File: config.mk
export PLATFORM = ihp-sg13g2
export DESIGN_NAME = core_biu_arb
export DESIGN_NICKNAME = d
export VERILOG_FILES = /design/src/rtl/core_biu_arb.sv
export SDC_FILE = /design/constraint.sdc
export NUM_CORES = 1
export LEC_CHECK = 0
export ABC_AREA = 1
export BUFFER_PORTS_ARGS = -buffer_cell sg13g2_buf_2
export CAP_MARGIN = 20
export CORE_MARGIN = 22
export CORE_UTILIZATION = 42
export DETAILED_ROUTE_END_ITERATION = 8
export PLACE_DENSITY = 0.79
export SLEW_MARGIN = 20
export SYNTH_ARGS = -nofsm -noshare
export SYNTH_HDL_FRONTEND = slang
export SYNTH_SLANG_ARGS = --single-unit
File: constraint.sdc
create_clock -name clk -period 1.1 [get_ports clk]
set_clock_uncertainty 0.15 [all_clocks]
set_input_delay 0.22 -clock clk [delete_from_list [all_inputs] [get_ports clk]]
set_output_delay 0.22 -clock clk [all_outputs]
set_load 0.02 [all_outputs]
File: src/rtl/core_biu_arb.sv
`default_nettype none
// ============================================================================
// Module : core_biu_arb
// Desc   : Single-outstanding arbiter sharing the memory port between IFU and LSU.
// Rev    : 1.0
// ============================================================================
module core_biu_arb #(
    parameter int AW         = 32,
    parameter int DW         = 32,
    parameter int STARVE_MAX = 4
) (
    input  logic              clk,
    input  logic              rst_n,

    input  logic              ifu_req_valid,
    output logic              ifu_req_ready,
    input  logic [AW-1:0]     ifu_req_addr,
    output logic              ifu_rsp_valid,
    output logic [DW-1:0]     ifu_rsp_data,
    input  logic              ifu_flush,

    input  logic              lsu_req_valid,
    output logic              lsu_req_ready,
    input  logic [AW-1:0]     lsu_req_addr,
    input  logic              lsu_req_wen,
    input  logic [DW-1:0]     lsu_req_wdata,
    input  logic [DW/8-1:0]   lsu_req_wmask,
    output logic              lsu_rsp_valid,
    output logic [DW-1:0]     lsu_rsp_data,

    output logic              mem_req_valid,
    input  logic              mem_req_ready,
    output logic [AW-1:0]     mem_req_addr,
    output logic              mem_req_wen,
    output logic [DW-1:0]     mem_req_wdata,
    output logic [DW/8-1:0]   mem_req_wmask,
    input  logic              mem_rsp_valid,
    input  logic [DW-1:0]     mem_rsp_data,

    output logic              arb_busy
);

    typedef enum logic [1:0] {
        S_IDLE = 2'd0,
        S_REQ  = 2'd1,
        S_WAIT = 2'd2
    } state_t;

    localparam logic [3:0] C_STARVE_MAX = 4'(STARVE_MAX);

    state_t             r_state;
    logic               r_owner_lsu;
    logic               r_kill;
    logic [3:0]         r_starve_cnt;
    logic               r_mem_req_valid;
    logic [AW-1:0]      r_mem_req_addr;
    logic               r_mem_req_wen;
    logic [DW-1:0]      r_mem_req_wdata;
    logic [DW/8-1:0]    r_mem_req_wmask;

    logic w_idle;
    logic w_ifu_starved;
    logic w_lsu_grant;
    logic w_ifu_grant;
    logic w_rsp;

    assign w_idle        = (r_state == S_IDLE);
    assign w_ifu_starved = ifu_req_valid && (r_starve_cnt == C_STARVE_MAX);
    // rst_n gating keeps the ready outputs low while reset is held
    assign w_lsu_grant   = rst_n && w_idle && lsu_req_valid && !w_ifu_starved;
    assign w_ifu_grant   = rst_n && w_idle && !w_lsu_grant && ifu_req_valid && !ifu_flush;
    assign w_rsp         = (r_state == S_WAIT) && mem_rsp_valid;

    assign lsu_req_ready = w_lsu_grant;
    assign ifu_req_ready = w_ifu_grant;

    assign ifu_rsp_valid = w_rsp && !r_owner_lsu && !r_kill && !ifu_flush;
    assign lsu_rsp_valid = w_rsp && r_owner_lsu;
    assign ifu_rsp_data  = ifu_rsp_valid ? mem_rsp_data : '0;
    assign lsu_rsp_data  = lsu_rsp_valid ? mem_rsp_data : '0;

    assign mem_req_valid = r_mem_req_valid;
    assign mem_req_addr  = r_mem_req_addr;
    assign mem_req_wen   = r_mem_req_wen;
    assign mem_req_wdata = r_mem_req_wdata;
    assign mem_req_wmask = r_mem_req_wmask;
    assign arb_busy      = !w_idle;

    always_ff @(posedge clk or negedge rst_n) begin
        if (!rst_n) begin
            r_state         <= S_IDLE;
            r_owner_lsu     <= 1'b0;
            r_kill          <= 1'b0;
            r_starve_cnt    <= 4'd0;
            r_mem_req_valid <= 1'b0;
            r_mem_req_addr  <= '0;
            r_mem_req_wen   <= 1'b0;
            r_mem_req_wdata <= '0;
            r_mem_req_wmask <= '0;
        end else begin
            case (r_state)
                S_IDLE: begin
                    if (w_lsu_grant || w_ifu_grant) begin
                        r_state         <= S_REQ;
                        r_owner_lsu     <= w_lsu_grant;
                        r_mem_req_valid <= 1'b1;
                        r_mem_req_addr  <= w_lsu_grant ? lsu_req_addr : ifu_req_addr;
                        r_mem_req_wen   <= w_lsu_grant && lsu_req_wen;
                        r_mem_req_wdata <= w_lsu_grant ? lsu_req_wdata : '0;
                        r_mem_req_wmask <= w_lsu_grant ? lsu_req_wmask : '0;
                    end
                end
                S_REQ: begin
                    if (mem_req_ready) begin
                        r_state         <= S_WAIT;
                        r_mem_req_valid <= 1'b0;
                    end
                end
                S_WAIT: begin
                    if (mem_rsp_valid) begin
                        r_state <= S_IDLE;
                    end
                end
                default: begin
                    r_state         <= S_IDLE;
                    r_mem_req_valid <= 1'b0;
                end
            endcase

            // A killed fetch still completes on the memory side; only its response is dropped
            if (w_rsp) begin
                r_kill <= 1'b0;
            end else if (!w_idle && !r_owner_lsu && ifu_flush) begin
                r_kill <= 1'b1;
            end

            if (w_lsu_grant) begin
                if (!ifu_req_valid) begin
                    r_starve_cnt <= 4'd0;
                end else if (r_starve_cnt != C_STARVE_MAX) begin
                    r_starve_cnt <= r_starve_cnt + 4'd1;
                end
            end else if (w_ifu_grant) begin
                r_starve_cnt <= 4'd0;
            end
        end
    end

endmodule
`default_nettype wire
Word level (Yosys, flattened, before mapping)

Cells that the tools add are included.

Bits in registers: 78
Input port bits: 140
Output and inout bits: 139
Logic and storage cells: 66

Add/subtract/negate cells: 1
Eq/ne operators: 8
Muxes and demuxes: 18
Bitwise logic cells: 1
Reductions and logical operators: 29

Operators by type and width:

| cell                                                   | count |
|---|---|
| 2-to-1 mux 32 bit                                      | 4 |
| 2-to-1 mux 4 bit                                       | 5 |
| logical AND 1 bit                                      | 15 |
| logical NOT 1 bit                                      | 6 |
| 2-to-1 mux 2 bit                                       | 3 |
| case mux 2 bit (3 select lines)                        | 1 |
| AND reduction 3 bit                                    | 2 |
| adder 4 x 1 -> 4 bit (second input constant)           | 1 |
| == test 4 x 3 -> 1 bit (second input constant)         | 1 |
| 2-to-1 mux 1 bit                                       | 4 |
| inequality test 2 bit (second input constant)          | 2 |
| inequality test 4 x 3 -> 1 bit (second input constant) | 1 |
| AND reduction 2 bit                                    | 2 |
| nonzero test 2 bit                                     | 2 |
| inequality test 3 x 2 -> 1 bit (second input constant) | 1 |
| case mux 1 bit (3 select lines)                        | 1 |
| == test 2 x 1 -> 1 bit (second input constant)         | 1 |
| == test 2 bit (second input constant)                  | 1 |
| logical NOT 2 bit                                      | 1 |
| inequality test 2 x 1 -> 1 bit (second input constant) | 1 |
| logical OR 1 bit                                       | 1 |
| NOT 1 bit                                              | 1 |

Longest topological paths before layout

Gate-level depths: netlist of the first run.

Word-level depth: 11
Gate-level depth with buffers: 11
Mapped depth without buffers: 8

Worst setup path before layout of the first run

No wires, ideal clock.

Kind: register to output
Start: register r_state[1]
End: output port ifu_rsp_data[10]
Arrival: 885 ps
Data required time: 730 ps
Setup slack: -155 ps
Cell stages (with the launch flop): 8
Path buffers: 1
Path through: dfrbpq_1 -> inv_1 -> nor3_2 -> inv_1 -> nor2_2 -> inv_2 -> buf_2 -> nor2_1

Cells in the longest elaborated chain, start to end: 6

RTL lines:

| item                           | RTL line | RTL |
|---|---|---|
| start: declaration             | 51       | `state_t r_state;` |
| start signal: assignment       | 91       | `r_state <= S_IDLE;` |
| start signal: assignment       | 104      | `r_state <= S_REQ;` |
| start signal: assignment       | 115      | `r_state <= S_WAIT;` |
| == test 2 bit                  | 72       | `assign w_rsp = (r_state == S_WAIT) && mem_rsp_valid;` |
| logical AND 1 bit              | 72       |  |
| logical AND 1 bit (3 in a row) | 77       | `assign ifu_rsp_valid = w_rsp && !r_owner_lsu && !r_kill && !ifu_flush;` |
| net ifu_rsp_valid              | 18       | `output logic ifu_rsp_valid,` |
| 2-to-1 mux 32 bit              | 79       | `assign ifu_rsp_data = ifu_rsp_valid ? mem_rsp_data : '0;` |
| end: declaration               | 19       | `output logic [DW-1:0] ifu_rsp_data,` |

The timed path passes the listed nets, and every way through them passes these cells.

Final worst setup path of the first run

Start: register r_state[1]
End: output port lsu_rsp_data[11]

Cells in the longest elaborated chain, start to end: 4

RTL lines:

| item              | RTL line | RTL |
|---|---|---|
| == test 2 bit     | 72       |  |
| logical AND 1 bit | 72       |  |
| logical AND 1 bit | 78       | `assign lsu_rsp_valid = w_rsp && r_owner_lsu;` |
| 2-to-1 mux 32 bit | 80       | `assign lsu_rsp_data = lsu_rsp_valid ? mem_rsp_data : '0;` |
| end: declaration  | 29       | `output logic [DW-1:0] lsu_rsp_data,` |

Every way passes these cells.

==> impl_metrics.env, run 1 <==
export IMPL_worst_slew_margin_rel_pct=90.4
export IMPL_num_rows=35
export IMPL_fillers=579
export IMPL_min_period_ns=1.56
export IMPL_die_h_um=180
export IMPL_clk_pin_slew_worst_paths_ns=0.03
export IMPL_hold_viol=0
export IMPL_setup_viol=145
export IMPL_drt_first_pass_iters=4
export IMPL_final_max_slew_viol_count=0
export IMPL_first_iter_violations=413
export IMPL_die_area_sq_um=32400
export IMPL_final_net_count=1189
export IMPL_synth_warning_count=1
export IMPL_fp_dieW_um=180
export IMPL_grt_pass1_wl_mm=45.3
export IMPL_grt_pass1_vias=5574
export IMPL_grt_overflow=0
export IMPL_core_sq_um=18000
export IMPL_numClockSinks=78
export IMPL_avgSynthCellArea_sq_um=13.6
export IMPL_wl_metal2_mm=16.9
export IMPL_outcome="complete, but fails checks"
export IMPL_min_path_type="primary input to flop"
export IMPL_synth_area_sq_um=7770
export IMPL_antennaDiodeCount=0
export IMPL_port_buffers=278
export IMPL_startpoint_type="flop"
export IMPL_crit_path_end_kind="output port"
export IMPL_synth_area_leaders="dfrbpq_1, nand2_1, o21ai_1"
export IMPL_clk_path_buf_depth=2
export IMPL_tightest_slew_ns=0.240
export IMPL_ys_ff_latch=78
export IMPL_max_freq_mhz=642
export IMPL_routed_via_density=5.42
export IMPL_ant_nets=0
export IMPL_cts_inserted_buffers=17
export IMPL_route_metal3_wl_mm=12.7
export IMPL_arrival_ns=1.19
export IMPL_p_int_mw=9.18
export IMPL_drive_gt1_share_pct=43.6
export IMPL_vias=5760
export IMPL_powerDensity_nw_per_um2=901
export IMPL_cts_root_buf="buf_4"
export IMPL_swShare_pct=30.3
export IMPL_synth_top_area_share_pct=49.2
export IMPL_worstPathRequired_ns=0.73
export IMPL_p_switching_mw=4.00
export IMPL_drc=0
export IMPL_taps=0
export IMPL_pwr_share_comb_pct=37.4
export IMPL_area_delta_synth_final_pct=88.3
export IMPL_maxCapViolations=0
export IMPL_synth_distinct_cells=21
export IMPL_drv_fanout=1
export IMPL_rsz0062_at_grt="yes"
export IMPL_grt_max_degree=17
export IMPL_start_util_pct=43.2
export IMPL_ys_seq_area_share_pct=49.2
export IMPL_cts_tree="built"
export IMPL_p_leak_nw=410
export IMPL_pin_count=279
export IMPL_synth_largest_area_cell="dfrbpq_1"
export IMPL_fin_ws_ns=-0.459
export IMPL_fin_area_sq_um=14600
export IMPL_clk_latency_ns=0.33
export IMPL_violations="fanout limit, setup timing"
export IMPL_wl_mm=32.3
export IMPL_cts_max_level=4
export IMPL_synth_nets=711
export IMPL_synthCells=571
export IMPL_wl_per_cell_um=30.4
export IMPL_seqPwrFrac_pct=47.0
export IMPL_cp_max_fo=8
export IMPL_worst_setup_path_type="flop to output port"
export IMPL_metal4_length_mm=2.62
export IMPL_dp_hpwl_mm=20.1
export IMPL_vdd_drop_max_mv=20.8
export IMPL_antenna_found_initial=0
export IMPL_placed_area_sq_um=11200
export IMPL_finalCritPeriodShare_pct=142
export IMPL_place_congestion=0.647
export IMPL_place_ws_ns=-0.236
export IMPL_grt_util_all_layers_pct=12.7
export IMPL_p_clk_share_pct=15.6
registers in the layout (all words and copies together) (netlist names):
name           count
mem_req_wdata     32
mem_req_addr      32
mem_req_valid      1
r_starve_cnt       4
r_owner_lsu        1
r_kill             1
mem_req_wen        1
mem_req_wmask      4
r_state            2
power groups by stage:
stage | Clock (mW) | Sequential [mW] | Combinational (mW)
floorplan | 0 | 6.79 | 1.54
global placement | 0 | 6.14 | 4.04
detailed placement | 0 | 6.15 | 4.11
CTS | 2.07 | 6.13 | 4.62
global route | 2.21 | 6.29 | 5.26
finish | 2.06 | 6.19 | 4.93
area by class of cell:
type                       instances  area, sq um  area share [%]
inverter                         117          666            4.55
sequential                        78         3830            26.2
timing repair buffer             489         6560            44.8
clock buffer                      30          486            3.32
clock inverter                     2         10.9          0.0744
multi-input combinational        346         3080            21.1
what timing repair did:
action                     in CTS  in global routing
gates resized for setup        81                 47
pin swaps                      14                 11
hold endpoints to repair       72                  0
hold buffers                   98                  0
setup endpoints to repair     144                145
setup buffers                  21                 13
logic make-up after synthesis:
family	Yosys count	share of synthesized area (%)
flops	78	49.2
simple gates	269	26.8
buf+inv	147	14.9
compound gates	75	8.76
xor+xnor	2	0.374
worst max-delay path: stages, from the launching register on:
cell      delay, ns
dfrbpq_2       0.20
inv_2          0.03
nor3_2         0.09
inv_2          0.05
nor2_2         0.09
inv_4          0.06
buf_16         0.09
buf_2          0.09
nor2_2         0.08
buf_8          0.09
cell usage in the layout, fill, tap and decap left out, drive strengths merged:
| master | count |
|---|---|
| a21oi | 2 |
| buf | 421 |
| dfrbpq | 78 |
| dlygate4sd3 | 98 |
| inv | 119 |
| nand2 | 154 |
| nand2b | 33 |
| nand3 | 3 |
| nand3b | 1 |
| nor2 | 73 |
| nor2b | 3 |
| nor3 | 2 |
| o21ai | 73 |
| xnor2 | 2 |
through the flow:
| stage | utilization (%) | hold WS, ns | instances | power (mW) | setup TNS, ns |
|---|---|---|---|---|---|
| 3_3_place_gp | 62.3 | 0.130 | 913 | 10.2 | -22.44 |
| 6_report | 81.4 | 0.0260 | 1062 | 13.2 | -46.70 |
| 2_1_floorplan | - | 0.127 | 571 | 8.33 | -3.61 |
| 5_1_grt | 81.4 | 0.0129 | 1062 | 13.8 | -55.69 |
| 4_1_cts | 78.6 | 0.000421 | 1054 | 12.8 | -38.96 |
| 3_5_place_dp | 62.3 | 0.135 | 913 | 10.3 | -26.96 |
metal layers:
| metal | GRT usage, % | up-vias | part of all wire [%] |
|---|---|---|---|
| Metal5 | 0 | - | 0.062 |
| Metal4 | 1.48 | 5 | 8.1 |
| Metal3 | 17.7 | 313 | 39 |
| Metal2 | 33.7 | 2727 | 52 |
| Metal1 | - | 2715 | - |
synthesized netlist by cell type:
| library cell | instances |
|---|---|
| xnor2_1 | 2 |
| dfrbpq_1 | 78 |
| nor2_1 | 69 |
| buf_2 | 17 |
| inv_1 | 113 |
| nor2_2 | 4 |
| inv_4 | 1 |
| nor2b_1 | 1 |
| nand3b_1 | 1 |
| nand2_2 | 4 |
| a21oi_1 | 2 |
| nor3_2 | 2 |
| buf_8 | 8 |
| inv_2 | 3 |
| nand2_1 | 150 |
| nand3_1 | 3 |
| buf_4 | 2 |
| nor2b_2 | 2 |
| o21ai_1 | 73 |
| buf_16 | 3 |
| nand2b_1 | 33 |
worst paths after layout:
path / depth (start not counted) / to / from / slack [ns]
max in group asynchronous: 4 / mem_req_addr[13] / rst_n / 0.17
min reg2reg: 2 / mem_req_addr[29] / mem_req_addr[29] / 0.14
max reg2reg: 11 / mem_req_addr[25] / r_state[1] / -0.29
min: 5 / r_state[1] / mem_rsp_valid / 0.03
max: 9 / lsu_rsp_data[11] / r_state[1] / -0.46
min in group asynchronous: 2 / mem_req_wdata[27] / rst_n / 0.08
(Power assumes the default switching activity.)
==> inputs of run 2 (changes only) <==
Settings changed: BUFFER_PORTS_ARGS -buffer_cell sg13g2_buf_2 to -buffer_cell sg13g2_buf_1.
==> impl_metrics.env, run 2 (synthesis gave the netlist of run 1 again) <==
export IMPL_outcome="complete, but fails checks"
export IMPL_violations="fanout limit, setup timing"
export IMPL_cp_max_fo=3
export IMPL_dp_hpwl_mm=19.7
export IMPL_rsz0062_at_grt="yes"
export IMPL_layout_cells_most_common="buf_1"
export IMPL_tightest_slew_ns=0.254
export IMPL_worst_slew_margin_rel_pct=89.9
export IMPL_fin_ws_ns=-0.477
export IMPL_first_iter_violations=450
export IMPL_vias=5878
export IMPL_numClockSinks=78
export IMPL_die_h_um=180
export IMPL_final_max_slew_viol_count=0
export IMPL_start_util_pct=43.2
export IMPL_crit_buf_inv=4
export IMPL_cp_slowest_cell="dfrbpq_2"
export IMPL_vdd_drop_max_mv=12.2
export IMPL_area_delta_synth_final_pct=79.7
export IMPL_drc=0
export IMPL_wl_metal2_mm=15.9
export IMPL_grt_pass1_vias=5527
export IMPL_port_buffers=278
export IMPL_antenna_found_initial=0
export IMPL_wl_per_cell_um=29.2
export IMPL_placed_area_sq_um=10500
export IMPL_drive_gt1_share_pct=24.7
export IMPL_antennaDiodeCount=0
export IMPL_regArea_sq_um=3830
export IMPL_startpoint_type="flop"
export IMPL_seqPwrFrac_pct=47.6
export IMPL_grt_max_degree=17
export IMPL_worstReg2RegStart="r_state[1]"
export IMPL_critical_path_top_delay_family="buffers and inverters"
export IMPL_finalCritPeriodShare_pct=143
export IMPL_pin_count=279
export IMPL_metal4_length_mm=2.70
export IMPL_place_congestion=0.650
export IMPL_ant_nets=0
export IMPL_hold_viol=0
export IMPL_p_int_mw=8.95
export IMPL_route_metal3_wl_mm=12.6
export IMPL_maxCapViolations=0
export IMPL_min_period_ns=1.58
export IMPL_routed_via_density=5.50
export IMPL_powerDensity_nw_per_um2=927
export IMPL_taps=0
export IMPL_p_leak_nw=426
export IMPL_p_clk_share_pct=15.7
export IMPL_critPathMaxStageDelay_ns=0.19
export IMPL_max_freq_mhz=634
export IMPL_place_ws_ns=-0.331
export IMPL_grt_overflow=0
export IMPL_multiInputGateArea_sq_um=3120
export IMPL_drt_first_pass_iters=5
export IMPL_cts_tree="built"
export IMPL_clk_pin_slew_worst_paths_ns=0.04
export IMPL_num_rows=35
export IMPL_worstPathRequired_ns=0.73
export IMPL_drv_fanout=1
export IMPL_top_layer="Metal5"
export IMPL_arrival_ns=1.21
export IMPL_wl_mm=31.2
export IMPL_clk_path_buf_depth=2
export IMPL_crit_path_end_kind="output port"
export IMPL_cts_root_buf="buf_4"
export IMPL_worst_setup_path_type="flop to output port"
export IMPL_die_area_sq_um=32400
export IMPL_critPathLaunch="r_state[1]"
export IMPL_p_switching_mw=4.00
export IMPL_final_net_count=1195
export IMPL_pwr_share_comb_pct=36.6
export IMPL_grt_util_all_layers_pct=12.5
export IMPL_clk_latency_ns=0.34
export IMPL_fin_area_sq_um=14000
export IMPL_fp_dieW_um=180
export IMPL_grt_pass1_wl_mm=44.9
export IMPL_tns_ns=-47.07
export IMPL_report_power_total_mw=12.9
export IMPL_final_cell_mix="buf_1, nand2_1, inv_1"
export IMPL_cts_inserted_buffers=17
export IMPL_swShare_pct=30.9
export IMPL_cts_max_level=4
export IMPL_cp_common_cell="buf_8"
export IMPL_setup_viol=146
export IMPL_hold_start="ifu_req_addr[19]"
export IMPL_post_route_util_pct=77.7
export IMPL_path_cells="buf_2 > nor3_2 > buf_1 > nand2_2 > buf_8 > nor2_2 > buf_8"
export IMPL_min_path_type="primary input to flop"
export IMPL_fillers=631
export IMPL_core_sq_um=18000
## run 2: cell type report
type | instances | area share (%)
multi-input combinational | 346 | 22.3
clock buffer | 30 | 3.48
clock inverter | 2 | 0.0780
sequential | 78 | 27.4
timing repair buffer | 495 | 42.0
inverter | 117 | 4.72
## run 2: worst paths after layout
check	end	slack, ns	depth (start not counted)
hold reg to reg	mem_req_addr[22]	0.14	2
hold / removal	mem_req_addr[19]	0.01	5
min in group asynchronous	mem_req_addr[1]	0.26	4
max in group asynchronous	mem_req_wdata[0]	0.19	5
setup reg to reg	r_kill	-0.37	15
setup / recovery	ifu_req_ready	-0.48	7
## run 2: worst reg2reg max path: stages, from the launching register on
cell      delay, ns
dfrbpq_2       0.19
inv_2          0.03
nor3_2         0.11
buf_1          0.11
buf_1          0.07
buf_1          0.06
buf_1          0.06
buf_1          0.06
buf_1          0.06
buf_1          0.06
buf_1          0.06
buf_1          0.08
buf_2          0.07
buf_2          0.06
buf_2          0.07
a21oi_2        0.02
## run 2: what timing repair did
action | 4_1_cts | 5_1_grt
cloned | 0 | 0
pin swaps | 10 | 9
hold buffers | 97 | 1
gates resized for setup | 151 | 47
setup buffers | 35 | 11
hold endpoints to repair | 71 | 1
setup endpoints to repair | 145 | 151
## run 2: per-stage QoR
stage / instances / hold slack (ns)
4_1_cts: 1064 / 0.000795
3_3_place_gp: 906 / 0.131
5_1_grt: 1068 / 0.00208
6_report: 1068 / 0.0143
3_5_place_dp: 907 / 0.132
2_1_floorplan: 571 / 0.127
## run 2: power groups by stage
stage          Clock, mW  Combinational, mW  Sequential, mW
6_report            2.04               4.74            6.17
3_5_place_dp           0               3.75            6.14
3_3_place_gp           0               3.67            6.13
4_1_cts             2.05               4.44            6.12
2_1_floorplan          0               1.54            6.79
5_1_grt             2.17               5.08            6.26
## run 2: routing by layer
layer / up-vias / track usage [%]
Metal1: 2728 / -
Metal2: 2770 / 33.4
Metal3: 376 / 17.4
Metal4: 4 / 1.42
Metal5: - / 0
==> inputs of run 3 (changes only) <==
Settings changed: ABC_AREA 1 to 0, CORE_UTILIZATION 42 to 41, PLACE_DENSITY 0.79 to 0.78.
==> impl_metrics.env, run 3 <==
export IMPL_min_period_ns=1.68
export IMPL_final_cell_mix="buf_1, buf_8, dfrbpq_1"
export IMPL_wl_per_cell_um=35.6
export IMPL_clk_path_buf_depth=2
export IMPL_cts_root_buf="buf_4"
export IMPL_reg2reg_depth=13
export IMPL_crit_path_end_kind="output port"
export IMPL_dp_hpwl_mm=19.5
export IMPL_cp_max_fo=8
export IMPL_synth_area_leaders="dfrbpq_1, mux2_1, and2_1"
export IMPL_r2r_end="r_starve_cnt[2]"
export IMPL_setup_viol=145
export IMPL_final_max_slew_viol_count=0
export IMPL_die_area_sq_um=32000
export IMPL_arrival_ns=1.31
export IMPL_fin_ws_ns=-0.581
export IMPL_core_sq_um=17800
export IMPL_startpoint_type="flop"
export IMPL_die_h_um=179
export IMPL_final_net_count=998
export IMPL_antenna_found_initial=0
export IMPL_clk_pin_slew_worst_paths_ns=0.04
export IMPL_first_iter_violations=419
export IMPL_fp_dieW_um=179
export IMPL_top_layer="Metal5"
export IMPL_cts_max_level=4
export IMPL_fillers=655
export IMPL_cts_inserted_buffers=17
export IMPL_grt_pass1_vias=5023
export IMPL_grt_overflow=0
export IMPL_critPathLaunch="r_state[0]"
export IMPL_hold_viol=0
export IMPL_place_congestion=0.638
export IMPL_hold_start="ifu_req_addr[30]"
export IMPL_vias=5204
export IMPL_worst_setup_path_type="flop to output port"
export IMPL_cts_tree="built"
export IMPL_max_freq_mhz=595
export IMPL_numClockSinks=78
export IMPL_start_util_pct=41.9
export IMPL_ys_top_cells_by_count="dfrbpq_1, and2_1, mux2_1"
export IMPL_worstReg2RegStart="r_state[0]"
export IMPL_taps=0
export IMPL_ys_ff_latch=78
export IMPL_powerDensity_nw_per_um2=999
export IMPL_route_metal3_wl_mm=12.7
export IMPL_synth_top_area_share_pct=51.3
export IMPL_wl_mm=31.0
export IMPL_fin_area_sq_um=13600
export IMPL_routed_via_density=5.97
export IMPL_rrSetupSlack_ns=-0.51
export IMPL_yosysMostFrequentCell="dfrbpq_1"
export IMPL_grt_util_all_layers_pct=12.1
export IMPL_port_buffers=278
export IMPL_maxCapViolations=0
export IMPL_drive_gt1_share_pct=24.2
export IMPL_drv_fanout=1
export IMPL_synth_distinct_cells=29
export IMPL_antennaDiodeCount=0
export IMPL_finalCritPeriodShare_pct=153
export IMPL_avgSynthCellArea_sq_um=18.7
export IMPL_synth_warning_count=1
export IMPL_ant_nets=0
export IMPL_min_path_type="primary input to flop"
export IMPL_layout_cells_most_common="buf_1"
export IMPL_pin_count=279
export IMPL_placed_area_sq_um=10200
export IMPL_synth_nets=539
export IMPL_place_ws_ns=-0.357
export IMPL_drc=0
export IMPL_grt_pass1_wl_mm=41.5
export IMPL_synthCells=399
export IMPL_p_leak_nw=440
export IMPL_grt_max_degree=17
export IMPL_worstPathRequired_ns=0.73
export IMPL_drt_first_pass_iters=5
export IMPL_worst_slew_margin_rel_pct=90.3
export IMPL_vdd_drop_max_mv=27.9
export IMPL_wl_metal2_mm=16.0
export IMPL_tightest_slew_ns=0.242
export IMPL_metal4_length_mm=2.21
export IMPL_violations="fanout limit, setup timing"
export IMPL_regArea_sq_um=3820
export IMPL_synth_largest_area_cell="dfrbpq_1"
export IMPL_ys_seq_area_share_pct=51.3
export IMPL_outcome="complete, but fails checks"
export IMPL_synth_flop_cell="dfrbpq_1"
export IMPL_worstSetupEndpoint="lsu_rsp_data[24]"
export IMPL_rsz0062_at_grt="yes"
export IMPL_clk_latency_ns=0.33
export IMPL_num_rows=35
export IMPL_area_delta_synth_final_pct=82.6
export IMPL_multiInputGateArea_sq_um=3230
export IMPL_synth_area_sq_um=7450
-- run 3: per-stage QoR --
step	instances	power (mW)	util, %	TNS [ns]	hold WS, ns
final	871	13.6	76.5	-62.48	0.0195
after global routing	871	14.1	76.5	-75.11	0.00151
after CTS	863	13.1	74.1	-53.34	0.00518
after detailed placement	741	10.4	57.2	-46.40	0.134
after global placement	741	10.2	57.2	-41.68	0.131
after floorplan	399	8.72	-	-7.36	0.142
-- run 3: how the worst min path moves through the flow --
| stage | to | slack [ns] | cells after the start |
|---|---|---|---|
| after floorplan | r_state[1] | 0.14 | 1 |
| after global placement | mem_req_wdata[19] | 0.13 | 2 |
| after detailed placement | mem_req_wdata[15] | 0.13 | 2 |
| after CTS | mem_req_addr[29] | 0.005 | 3 |
| after global routing | mem_req_addr[30] | 0.002 | 3 |
| final | mem_req_addr[30] | 0.02 | 3 |
-- run 3: report_power, final --
| part | total (mW) | switching [mW] | internal [mW] |
|---|---|---|---|
| logic | 5.26 | 2.64 | 2.62 |
| clock network | 2.05 | 0.812 | 1.23 |
| registers | 6.28 | 0.541 | 5.74 |
-- run 3: final cells by class --
class                           instances  area share [%]
Multi-Input combinational cell        282            23.8
Clock inverter                          2          0.0800
Timing Repair Buffer                  472            44.2
Clock buffer                           30            3.57
Sequential cell                        78            28.1
Inverter                                7           0.293
-- run 3: per-layer routing --
metal	global-route usage, %	up-vias
Metal2	32.7	2526
Metal5	0	-
Metal4	0.578	6
Metal1	-	2361
Metal3	17.0	311
-- run 3: kinds of logic (layout without fill, tap and decap cells) --
logic type,after synthesis,count (layout),synth area share [%]
and+or+nand+nor,169,169,20.3
DFF,78,78,51.3
muxes,64,64,15.6
AOI/OAI and AO/OA,48,48,6.06
buffers and inverters,39,511,6.55
xor gates and xnor gates,1,1,0.195
-- run 3: critical path, stage by stage, from the launching register on --
cell	delay [ns]
dfrbpq_2	0.19
inv_2	0.03
nand3_1	0.11
buf_1	0.10
nor2_2	0.06
buf_8	0.12
buf_16	0.09
buf_8	0.06
and2_1	0.11
buf_8	0.10
-- run 3: what timing repair did --
action,in CTS,in global routing
hold buffers,70,0
setup endpoints to repair,145,160
pin swaps,39,13
cloned,0,0
gates resized for setup,151,50
hold endpoints to repair,71,0
setup buffers,31,10
